===== config.mk =====
export PLATFORM = ihp-sg13g2
export DESIGN_NAME = attn_weighted_sum
export DESIGN_NICKNAME = d
export VERILOG_FILES = /design/src/rtl/attn_weighted_sum.sv
export SDC_FILE = /design/constraint.sdc
export NUM_CORES = 1
export LEC_CHECK = 0
export BUFFER_PORTS_ARGS = -buffer_cell sg13g2_buf_2
export CORE_MARGIN = 24
export CORE_UTILIZATION = 34
export CTS_CLUSTER_SIZE = 8
export DETAILED_ROUTE_END_ITERATION = 16
export GPL_ROUTABILITY_DRIVEN = 0
export PLACE_DENSITY_LB_ADDON = 0.3
export SLEW_MARGIN = 5
export SYNTH_ARGS = -nofsm -noshare
export SYNTH_HDL_FRONTEND = slang
export SYNTH_SLANG_ARGS = --single-unit
export TNS_END_PERCENT = 10

===== constraint.sdc =====
create_clock -name I_CLK -period 4.6 [get_ports I_CLK]
set_input_delay 0.92 -clock I_CLK [delete_from_list [all_inputs] [get_ports I_CLK]]
set_output_delay 0.92 -clock I_CLK [all_outputs]
set_load 0.05 [all_outputs]

===== src/rtl/attn_weighted_sum.sv =====
// Attention weighted sum: O[c] = sum_j P[j]*V[j][c], one V row per cycle with DIM
// parallel MACs, then round-half-up and saturate back to the input format.
module attn_weighted_sum #(
    parameter int D_W = 8,
    parameter int NUM = 4,
    parameter int DIM = 4
) (
    input  logic           I_CLK,
    input  logic           I_RST_N,
    input  logic           I_START,
    input  logic [D_W-1:0] I_DATA [0:NUM-1],
    input  logic [D_W-1:0] I_V    [0:NUM*DIM-1],
    output logic           O_BUSY,
    output logic           O_VLD,
    output logic [D_W-1:0] O_DATA [0:DIM-1],
    output logic [1:0]     O_DBG_STATE
);

    localparam int FRAC = D_W - 3;
    localparam int PW   = 2 * D_W;
    localparam int CW   = $clog2(NUM);
    localparam int AW   = PW + CW;

    localparam logic signed [AW-1:0] SAT_MAX = AW'(2 ** (D_W - 1) - 1);
    localparam logic signed [AW-1:0] SAT_MIN = -SAT_MAX - AW'(1);
    localparam logic signed [AW-1:0] RND     = AW'(2 ** (FRAC - 1));
    localparam logic [CW-1:0]        LAST    = CW'(NUM - 1);

    typedef enum logic [1:0] {
        IDLE = 2'd0,
        MAC  = 2'd1,
        OUT  = 2'd2
    } state_t;

    state_t state, next_state;

    logic                  start_q;
    logic                  start_rise;
    logic [CW-1:0]         cnt;
    logic [D_W-1:0]        p_reg   [0:NUM-1];
    logic [D_W-1:0]        v_reg   [0:NUM-1][0:DIM-1];
    logic signed [AW-1:0]  acc     [0:DIM-1];
    logic signed [PW-1:0]  prod    [0:DIM-1];
    logic signed [AW-1:0]  acc_nxt [0:DIM-1];
    logic signed [AW-1:0]  rnd     [0:DIM-1];
    logic signed [AW-1:0]  shifted [0:DIM-1];
    logic [D_W-1:0]        res     [0:DIM-1];

    // Start handshake: a computation is launched by a 0->1 transition of I_START
    // seen in IDLE; rises while busy are dropped, never queued. O_VLD is a
    // single-cycle strobe and O_DATA holds its value until the next strobe.
    assign start_rise  = I_START & ~start_q;
    assign O_BUSY      = (state != IDLE);
    assign O_DBG_STATE = state;

    always_comb begin
        next_state = state;
        case (state)
            IDLE:    if (start_rise) next_state = MAC;
            MAC:     if (cnt == LAST) next_state = OUT;
            OUT:     next_state = IDLE;
            default: next_state = IDLE;
        endcase
    end

    always_comb begin
        for (int c = 0; c < DIM; c++) begin
            prod[c]    = $signed(p_reg[cnt]) * $signed(v_reg[cnt][c]);
            acc_nxt[c] = acc[c] + {{CW{prod[c][PW-1]}}, prod[c]};
            rnd[c]     = acc[c] + RND;
            shifted[c] = rnd[c] >>> FRAC;
            if (shifted[c] > SAT_MAX) begin
                res[c] = SAT_MAX[D_W-1:0];
            end else if (shifted[c] < SAT_MIN) begin
                res[c] = SAT_MIN[D_W-1:0];
            end else begin
                res[c] = shifted[c][D_W-1:0];
            end
        end
    end

    always_ff @(posedge I_CLK) begin
        if (!I_RST_N) begin
            state   <= IDLE;
            start_q <= 1'b0;
            cnt     <= '0;
            O_VLD   <= 1'b0;
            for (int j = 0; j < NUM; j++) begin
                p_reg[j] <= '0;
                for (int c = 0; c < DIM; c++) v_reg[j][c] <= '0;
            end
            for (int c = 0; c < DIM; c++) begin
                acc[c]    <= '0;
                O_DATA[c] <= '0;
            end
        end else begin
            start_q <= I_START;
            state   <= next_state;
            O_VLD   <= 1'b0;
            case (state)
                IDLE: begin
                    if (start_rise) begin
                        cnt <= '0;
                        for (int j = 0; j < NUM; j++) begin
                            p_reg[j] <= I_DATA[j];
                            for (int c = 0; c < DIM; c++) v_reg[j][c] <= I_V[j*DIM + c];
                        end
                        for (int c = 0; c < DIM; c++) acc[c] <= '0;
                    end
                end
                MAC: begin
                    for (int c = 0; c < DIM; c++) acc[c] <= acc_nxt[c];
                    if (cnt != LAST) cnt <= cnt + CW'(1);
                end
                OUT: begin
                    for (int c = 0; c < DIM; c++) O_DATA[c] <= res[c];
                    O_VLD <= 1'b1;
                end
                default: ;
            endcase
        end
    end

endmodule


======== Word-level counts from Yosys, hierarchy flattened ========
Memory sizes are Yosys's and may differ from the RTL's. A register that Yosys moved wholly into a read port is not among the register bits.
Index checks and enable logic that the tools add are counted.
storage, ports and cells
  bits in read-only memories .............. 0
  RAM bits ................................ 232
  input port bits ......................... 163
  bits in latches ......................... 0
  output and inout bits ................... 36
  logic and storage cells ................. 129
  memories kept ........................... 3
  bits in registers ....................... 38
memory list
  memory  depth  width  rd ports  clocked after Yosys merged registers in  wr ports  RTL line  text
  v_reg   4      32     1         1                                        4         41        logic [D_W-1:0] v_reg [0:NUM-1][0:DIM-1];
  acc     4      18     4         0                                        4         42        logic signed [AW-1:0] acc [0:DIM-1];
  p_reg   4      8      1         1                                        4         40        logic [D_W-1:0] p_reg [0:NUM-1];
cells by class
  $add $sub $neg .......................... 9
  $mul .................................... 4
  divide/modulo/power cells ............... 0
  shift operators ......................... 0
  reduce and logical (&&, ||, !) cells .... 5
  bitwise logic cells ..................... 30
  muxes and demuxes ....................... 55
  magnitude comparators ................... 8
  eq/ne operators ......................... 7
operators by type and width
  operator               number
  $mux 8                 28
  $mux 18                8
  $add 18x18->18         4
  $add 18x6->18 const B  4
  $mul 8x8->16           4
  $gt 13x8->1 const B    4
  $lt 13x8->1 const B    4
  $or 1x1->1             28
  $mux 2                 8
  $mux 1                 9
  $ne 2x2->1 const B     4
  $pmux 2 s2             2
  $eq 2x2->1 const B     2
  $reduce_bool 2->1      2
  $reduce_and 3->1       1
  $add 2x1->2 const B    1
  $eq 2x1->1 const B     1
  $logic_not 2->1        1
  $reduce_and 2->1       1
  $and 1x1->1            1
  $not 1->1              1

======== Depth between registers and ports, before layout ========
Gate-level depths: netlist of the first run.
  depth in word-level cells ............... 8
  gate-level depth with buffers ........... 37
  mapped depth without buffers ............ 24

======== Worst setup path before layout of the first run ========
Ideal clock, no wire load.
  path type ............................... flip-flop to flip-flop
  start ................................... register (tool-made name)
  end ..................................... memory acc[1][17] (netlist bit)
  stages on the path, launching flop included .. 36
  arrival ................................. 3.829 ns
  library setup time ...................... 0.119 ns
  path slack .............................. 0.652 ns
  buffers on the path ..................... 11
  required time ........................... 4.481 ns
  period minus slack after synthesis ...... 3.948 ns
  path through ............................ dfrbpq_1 -> buf_8 -> buf_16 -> mux4_1 -> buf_8 -> and2_1 -> buf_1 -> mux2_1 -> a221oi_1 -> xnor2_1 -> a21o_1 -> buf_2 -> a221oi_1 -> a21o_1 -> buf_4 -> nor2_2 -> o21ai_1 -> buf_4 -> a21oi_1 -> buf_4 -> a221oi_1 -> nor3_1 -> buf_4 -> and3_1 -> buf_2 -> nor2_1 -> a221oi_1 -> and4_1 -> o21ai_1 -> a22oi_1 -> o21ai_1 -> buf_2 -> mux2_1 -> nand3_1 -> o21ai_1 -> a21o_1
RTL lines
  item              RTL line
  end: declaration  42

==> results of run 1 <==
==> metrics by stage <==
step	instance area (um^2)	util	setup TNS, ns
floorplan	57200	-	0
global placement	57200	0.358	0
detailed placement	57200	0.358	-0.385
CTS	59500	0.372	0
global route	61100	0.382	-0.336
finish	61100	0.382	0
==> synthesized netlist by cell type (9+ instances only) <==
library cell	n
nand2_1	473
o21ai_1	411
xnor2_1	361
nor2_1	280
dfrbpq_1	272
buf_1	268
a21oi_1	245
and2_1	242
mux2_1	187
xor2_1	144
inv_1	143
nand3_1	118
nand2b_1	109
a22oi_1	108
buf_2	95
a21o_1	88
nor3_1	73
a221oi_1	57
buf_8	52
buf_4	51
or2_1	51
nor2b_1	50
mux4_1	44
nand4_1	43
nand3b_1	38
buf_16	24
nor4_1	24
or3_1	15
and3_1	14
and4_1	14
a21oi_2	12
nor2_2	9
==> worst reg2reg max path, delay by kind of cell, from the launching register on <==
| kind | cells | stage delay, ns |
|---|---|---|
| AND/OR/NAND/NOR | 6 | 0.59 |
| buffers and inverters | 7 | 0.75 |
| multiplexers | 1 | 0.35 |
| AO/OA/AOI/OAI | 11 | 1.33 |
| flip-flops | 1 | 0.19 |
| XOR/XNOR | 6 | 1.04 |
==> final cells by class <==
type	instances	area, um^2	share of cell area
Sequential cell	272	13300	0.218
Multi-Input combinational cell	3234	35400	0.579
Inverter	148	816	0.0134
Clock buffer	49	2220	0.0364
Tie cell	272	1970	0.0323
Timing Repair Buffer	838	7370	0.121
==> how the worst min path moves through the flow <==
stage                           from          to  depth (start not counted)
final                     acc[0][16]  acc[0][16]                          2
after global routing       acc[0][2]   acc[0][2]                          1
after CTS                 acc[0][16]  acc[0][16]                          2
after detailed placement  acc[0][16]  acc[0][16]                          2
after global placement    acc[0][16]  acc[0][16]                          2
after floorplan           acc[0][16]  acc[0][16]                          2
==> kinds of logic (layout without fill, tap and decap cells) <==
logic type | Yosys count | count (layout) | share of synthesized area
xor gates and xnor gates | 505 | 505 | 0.133
and+or+nand+nor | 1577 | 1577 | 0.245
muxes | 231 | 231 | 0.0918
DFF | 272 | 272 | 0.241
buffers and inverters | 638 | 1035 | 0.121
AOI/OAI and AO/OA | 921 | 921 | 0.167
other | 1 | 272 | 0.000131
==> power by group through the flow <==
stage	registers [uW]	logic [uW]	clock network [uW]
final	3410	1750	2350
after global routing	3420	1940	2480
after CTS	3410	1670	2380
after detailed placement	3440	1660	0
after global placement	3440	1650	0
after floorplan	3400	1420	0
==> timing repair <==
item	4_1_cts	5_1_grt
hold endpoints to repair	0	0
endpoints found under the setup margin	3	20
pin swaps	2	123
resized for setup	1	100
setup buffers	3	144
==> layer usage <==
layer / GRT usage / vias up / wire [um]
Metal3: 0.138 / 457 / 60000
Metal5: 0 / - / 8
Metal1: - / 15200 / -
Metal2: 0.157 / 12500 / 56500
Metal4: 0.000225 / 2 / 2980
==> impl_metrics.tcl, run 1 <==
set metrics [dict create \
    worst-path-stages 31 \
    fillers 10400 \
    dp_hpwl_um 98100 \
    port_buffers 198 \
    worst_hold_slack_ns 0.288 \
    cpMostUsedCell "o21ai_1" \
    start_util 0.345 \
    cp_data_arrival_time_ns 4.54 \
    rsz0062_at_grt "true" \
    syn_avg_cell_area_um2 13.3 \
    p_comb_frac 0.233 \
    postRouteAntennaNets 0 \
    vias 28100 \
    die_w_um 451 \
    post-route-period-util 0.953 \
    r2r_cells 31 \
    ys.flop_type "dfrbpq_1" \
    io_pins 199 \
    power.net_switching_uw 1820 \
    numClockSinks 272 \
    power.share.sequential 0.454 \
    drcViolationCount 0 \
    crit_family "compound AO/OA/AOI/OAI gates" \
    end_kind "flip-flop" \
    p_sw_frac 0.242 \
    yosysWarnings 1 \
    grt_pass1_wl_um 181000 \
    synth.distinct_cells 40 \
    p_per_area_nw_per_um2 123 \
    slew_viol_final 0 \
    maxCapViolCount 0 \
    ys_seq_elements 272 \
    setup_slack_ns 0.217 \
    cts_buffers 43 \
    grt_pass1_vias 28100 \
    final_common_cell "buf_1" \
    cp_max_fo 8 \
    seq_area_frac_synth 0.241 \
    cp_slowest_cell "mux4_1" \
    synth_area_leaders "dfrbpq_1, xnor2_1, o21ai_1" \
    total_power_uw 7520 \
    antennaDiodeCount 0 \
    postCtsHoldBufs 0 \
    htree_levels 3 \
    grt_max_degree 9 \
    grt_overflow 0 \
    antenna_found_initial 0 \
    clkTransAtPathRegs_ns 0.02 \
    ff2ff_setup_slack_ns 0.22 \
    dieHeight_um 451 \
    nets 4972 \
    avgRoutedWirePerCell_um 24.8 \
    hp-class "reg -> reg" \
    place_inst 4617 \
    via_per_inst 5.84 \
    r2r-end "acc[0][17]" \
    critPathMaxStageDelay_ns 0.35 \
    synth_area_um2 55200 \
    crit_type "reg -> reg" \
    grt.total_usage 0.0735 \
    slew_headroom 0.799 \
    required_ns 4.76 \
    drv_fanout 0 \
    synth_top_area_share 0.241 \
    area_growth_pct 10.7 \
    dp_slack_ns -0.140 \
    dieArea_um2 203000 \
    fin_skew_ns 0.0133 \
    intPower_uw 5690 \
    status "completed" \
    vdd_drop_max_v 0.00676 \
    taps 0 \
    cts_tree "built" \
    path_buf_inv 7 \
    clock_latency_ns 0.29 \
    min_period_ns 4.38 \
    drive_gt1_frac 0.101 \
    pwr-share-clk 0.313 \
    worstMarginPinSlew_ns 0.505 \
    first_pass_iters 5 \
    hold_violations 0 \
    stdcell_count 4813 \
    fmax_ghz 0.228 \
    core_area_um2 160000 \
    clockRootBuffer "buf_16" \
    num_rows 105 \
    leakagePower_uw 6.44 \
    dr.first_iter.drc_count 1158 \
    start_kind "flip-flop" \
    wl_um 119000 \
    endpoint "acc[0][17]" \
    setup_violations 0 \
    final_cell_mix "buf_1, nand2_1, o21ai_1" \
    largest_reg_flops 128 \
    clock_path_buffers 3 \
    yosysTopAreaCell "dfrbpq_1" \
    syn_inst 4145 \
]
No activity file was read; power rests on OpenSTA's default activity.
==> run 2: changes to the inputs <==
- CELL_PAD_IN_SITES_DETAIL_PLACEMENT: default -> 0
- CELL_PAD_IN_SITES_GLOBAL_PLACEMENT: default -> 2
==> impl_metrics.tcl, run 2 (synthesized netlist as in run 1, its figures left out) <==
set metrics [dict create \
    slew_headroom 0.796 \
    drcViolationCount 0 \
    htree_levels 3 \
    r2r_cells 33 \
    crit_type "reg -> reg" \
    slew_viol_final 0 \
    core_area_um2 160000 \
    start_kind "flip-flop" \
    worstMarginPinSlew_ns 0.512 \
    critPathMaxStageDelay_ns 0.23 \
    setup_violations 0 \
    avgRoutedWirePerCell_um 25.8 \
    clock_latency_ns 0.29 \
    final_area_um2 62300 \
    numClockSinks 272 \
    first_pass_iters 4 \
    nets 5032 \
    drive_gt1_frac 0.117 \
    cts_buffers 44 \
    clock_path_buffers 3 \
    cp_max_fo 8 \
    cts_tree "built" \
    vias 28000 \
    rsz0062_at_grt "true" \
    stdcell_count 4875 \
    fin_skew_ns 0.0149 \
    maxCapViolCount 0 \
    hp-class "reg -> reg" \
    taps 0 \
    p_per_area_nw_per_um2 123 \
    area_growth_pct 12.8 \
    drv_fanout 0 \
    status "completed" \
    grt_overflow 0 \
    wl_um 126000 \
    die_w_um 451 \
    required_ns 4.77 \
    largest_reg_flops 128 \
    dieHeight_um 451 \
    antennaDiodeCount 0 \
    vdd_drop_max_v 0.00404 \
    r2r-end "acc[0][15]" \
    grt_max_degree 9 \
    dieArea_um2 203000 \
    grt_pass1_vias 28500 \
    hold_end "acc[0][16]" \
    fmax_ghz 0.232 \
    post-route-period-util 0.937 \
    io_pins 199 \
    dr.first_iter.drc_count 1045 \
    cpMostUsedCell "o21ai_1" \
    dp_slack_ns -0.0664 \
    ff2ff_setup_slack_ns 0.29 \
    final_cell_mix "buf_1, nand2_1, o21ai_1" \
    hold_violations 0 \
    port_buffers 198 \
    dpl_cell_area_um2 56800 \
    postRouteAntennaNets 0 \
    hold_start "acc[0][16]" \
    grt_pass1_wl_um 188000 \
    setup_slack_ns 0.288 \
    grt.total_usage 0.0778 \
    cp_slowest_cell "mux4_1" \
    end_kind "flip-flop" \
    fillers 10500 \
    clockRootBuffer "buf_16" \
    min_period_ns 4.31 \
    place_inst 4565 \
    leakagePower_uw 6.35 \
    postCtsHoldBufs 0 \
    via_per_inst 5.74 \
    final_common_cell "buf_1" \
    dp_hpwl_um 103000 \
    start_util 0.345 \
    cp_data_arrival_time_ns 4.48 \
    min_delay_path_depth 2 \
    antenna_found_initial 0 \
    num_rows 105 \
    clkTransAtPathRegs_ns 0.03 \
]
-- run 2: what timing repair did --
action | 4_1_cts | 5_1_grt
gates resized for setup | 2 | 181
pin swaps | 8 | 179
setup endpoints to repair | 8 | 21
setup buffers | 11 | 247
-- run 2: worst max-delay path: cells and delay by family (launching register included) --
kind | cells | cell delay, ns
and+or+nand+nor | 6 | 0.72
muxes | 2 | 0.38
AOI/OAI and AO/OA | 13 | 1.32
xor gates and xnor gates | 3 | 0.51
buffers and inverters | 9 | 1.06
DFF | 1 | 0.21
-- run 2: power by group --
group | total [uW] | switching, uW | internal [uW]
registers | 3410 | 62.6 | 3350
logic | 1850 | 1000 | 844
clock network | 2370 | 809 | 1550
total | 7630 | 1870 | 5750
-- run 2: metrics by stage --
stage          total power [uW]  hold WS (ns)  TNS (ns)  utilization
2_1_floorplan              4820         0.262         0            -
3_3_place_gp               5120         0.277   -0.0143        0.355
3_5_place_dp               5120         0.283    -0.144        0.355
4_1_cts                    7510         0.291   -0.0248        0.370
5_1_grt                    7970         0.316    -0.554        0.390
6_report                   7630         0.291         0        0.390
-- run 2: worst max-delay path by stage --
stage                    from    endpoint  cells past startpoint
global route        flip-flop  acc[1][17]                     32
finish              flip-flop  acc[0][15]                     33
global placement    flip-flop  acc[0][16]                     28
CTS                 flip-flop  acc[2][15]                     28
detailed placement  flip-flop  acc[2][17]                     28
floorplan           flip-flop  acc[1][17]                     35
-- run 2: area by class of cell --
class	instances	area [um^2]	share of cell area
clock buffer	49	2220	0.0357
tie	272	1970	0.0317
multi-input combinational	3234	35600	0.572
sequential	272	13300	0.214
timing repair buffer	897	8300	0.133
clock inverter	3	25.4	0.000408
inverter	148	822	0.0132
-- run 2: per-layer routing --
metal	global-route usage	routed length, um
Metal2	0.152	57000
Metal3	0.157	67900
Metal4	0.0000614	1060
Metal5	0	6
==> run 3: changes to the inputs <==
- clock period: 4.6 -> 3.88 ns (I/O delays scaled with it)
==> impl_metrics.tcl, run 3 (synthesized netlist as in run 1, its figures left out) <==
set metrics [dict create \
    status "finished, violations left" \
    violations "setup timing" \
    fmax_ghz 0.231 \
    clkTransAtPathRegs_ns 0.03 \
    io_pins 199 \
    setup_violations 27 \
    min_delay_path_depth 2 \
    first_pass_iters 5 \
    hp-class "reg -> reg" \
    power.share.sequential 0.430 \
    area_growth_pct 25.1 \
    drv_fanout 0 \
    die_w_um 451 \
    rsz0062_at_grt "true" \
    hold_violations 0 \
    intPower_uw 7090 \
    cts_tree "built" \
    grt_max_degree 9 \
    setup_slack_ns -0.443 \
    largest_reg_flops 128 \
    crit_type "reg -> reg" \
    total_power_uw 9410 \
    multi_input_area_um2 35500 \
    cpMostUsedCell "buf_8" \
    grt.total_usage 0.0826 \
    final_cell_mix "buf_1, nand2_1, o21ai_1" \
    end_kind "flip-flop" \
    min_period_ns 4.32 \
    fin_skew_ns 0.0152 \
    maxCapViolCount 0 \
    critPathMaxStageDelay_ns 0.23 \
    taps 0 \
    avgRoutedWirePerCell_um 23.0 \
    cp_slowest_cell "dfrbpq_2" \
    cts_buffers 44 \
    p_sw_frac 0.246 \
    slew_viol_final 0 \
    numClockSinks 272 \
    regArea_um2 13300 \
    port_buffers 198 \
    nets 5874 \
    dr.first_iter.drc_count 986 \
    r2r_cells 37 \
    clockRootBuffer "buf_16" \
    dp_hpwl_um 109000 \
    antenna_found_initial 0 \
    drive_gt1_frac 0.111 \
    num_rows 105 \
    fillers 10300 \
    grt_overflow 0 \
    worstMarginPinSlew_ns 0.472 \
    cp_max_fo 7 \
    dieArea_um2 203000 \
    p_comb_frac 0.268 \
    post-route-period-util 1.11 \
    dieHeight_um 451 \
    vias 30700 \
    wl_um 131000 \
    antennaDiodeCount 0 \
    final_common_cell "buf_1" \
    slew_headroom 0.812 \
    grt_pass1_vias 31900 \
    drcViolationCount 0 \
    worst_hold_slack_ns 0.282 \
    leakagePower_uw 5.99 \
    core_area_um2 160000 \
    start_util 0.345 \
    clock_latency_ns 0.29 \
    power.net_switching_uw 2310 \
    grt_pass1_wl_um 203000 \
    p_per_area_nw_per_um2 136 \
    pwr-share-clk 0.302 \
    via_per_inst 5.37 \
    cp_data_arrival_time_ns 4.49 \
    vdd_drop_max_v 0.00382 \
    clock_path_buffers 3 \
    start_kind "flip-flop" \
    htree_levels 3 \
    required_ns 4.05 \
    postRouteAntennaNets 0 \
]
==> run 3: cell count changes in the layout (fill, tap and decap cells not counted), moves of 3 or more <==
cell    delta
buf_1    +767
buf_8     +53
buf_2     +30
nor4_1     +7
nor4_2     -7
nor2_1     -6
nor2_2     +6
buf_4      -4
a21o_1     +3
a21o_2     -3
buf_16     -3
nor3_1     +3
nor3_2     -3
==> run 3: final cells by class <==
cell class,count,share of cell area
clock inverters,1,0.000105
tie cells,272,0.0286
repair buffers,1739,0.219
inverters,148,0.0118
multi-input cells,3234,0.514
clock buffers,50,0.0328
flip-flops and latches,272,0.193
==> run 3: per-stage QoR <==
step / std cells / cell area, um^2 / setup TNS [ns] / utilization / setup WS [ns]
2_1_floorplan: 4416 / 57200 / -0.0333 / - / -0.0216
3_3_place_gp: 5466 / 64400 / -10.40 / 0.403 / -0.578
3_5_place_dp: 5468 / 64400 / -13.44 / 0.403 / -0.722
4_1_cts: 5694 / 68500 / -7.40 / 0.429 / -0.344
5_1_grt: 5716 / 69000 / -18.22 / 0.432 / -0.773
6_report: 5716 / 69000 / -8.01 / 0.432 / -0.443
==> run 3: path summary, 6_finish.rpt <==
path | end | slack (ns) | from
setup / recovery | acc[3][17] | -0.44 | flip-flop
hold reg to reg | acc[0][16] | 0.28 | acc[0][16]
setup reg to reg | acc[3][17] | -0.44 | flip-flop
hold / removal | acc[0][16] | 0.28 | acc[0][16]
==> run 3: power groups by stage <==
stage / sequential [uW] / clock (uW) / combinational (uW)
2_1_floorplan: 4030 / 0 / 1680
3_3_place_gp: 4080 / 0 / 2340
3_5_place_dp: 4080 / 0 / 2360
4_1_cts: 4050 / 2890 / 2480
5_1_grt: 4060 / 3000 / 2800
6_report: 4040 / 2840 / 2520
==> run 3: critical path, delay by kind of cell (launching register included) <==
family	cells	cell delay, ns
buf+inv	14	1.42
flops	1	0.23
mux	2	0.39
xor+xnor	2	0.33
simple gates	8	0.76
compound gates	11	1.11
==> run 3: what timing repair did <==
action	in CTS	in global routing
setup endpoints to repair	30	35
pin swaps	101	113
resized for setup	96	69
hold buffers	0	0
setup buffers	175	54
==> run 3: metal layers <==
| layer | track usage | part of all wire | wire length [um] | vias up |
|---|---|---|---|---|
| Metal5 | 0 | 0.0000076 | 1 | - |
| Metal4 | 0.000840 | 0.015 | 1910 | 2 |
| Metal3 | 0.159 | 0.52 | 68300 | 316 |
| Metal2 | 0.171 | 0.47 | 61100 | 13400 |
| Metal1 | - | - | - | 17000 |
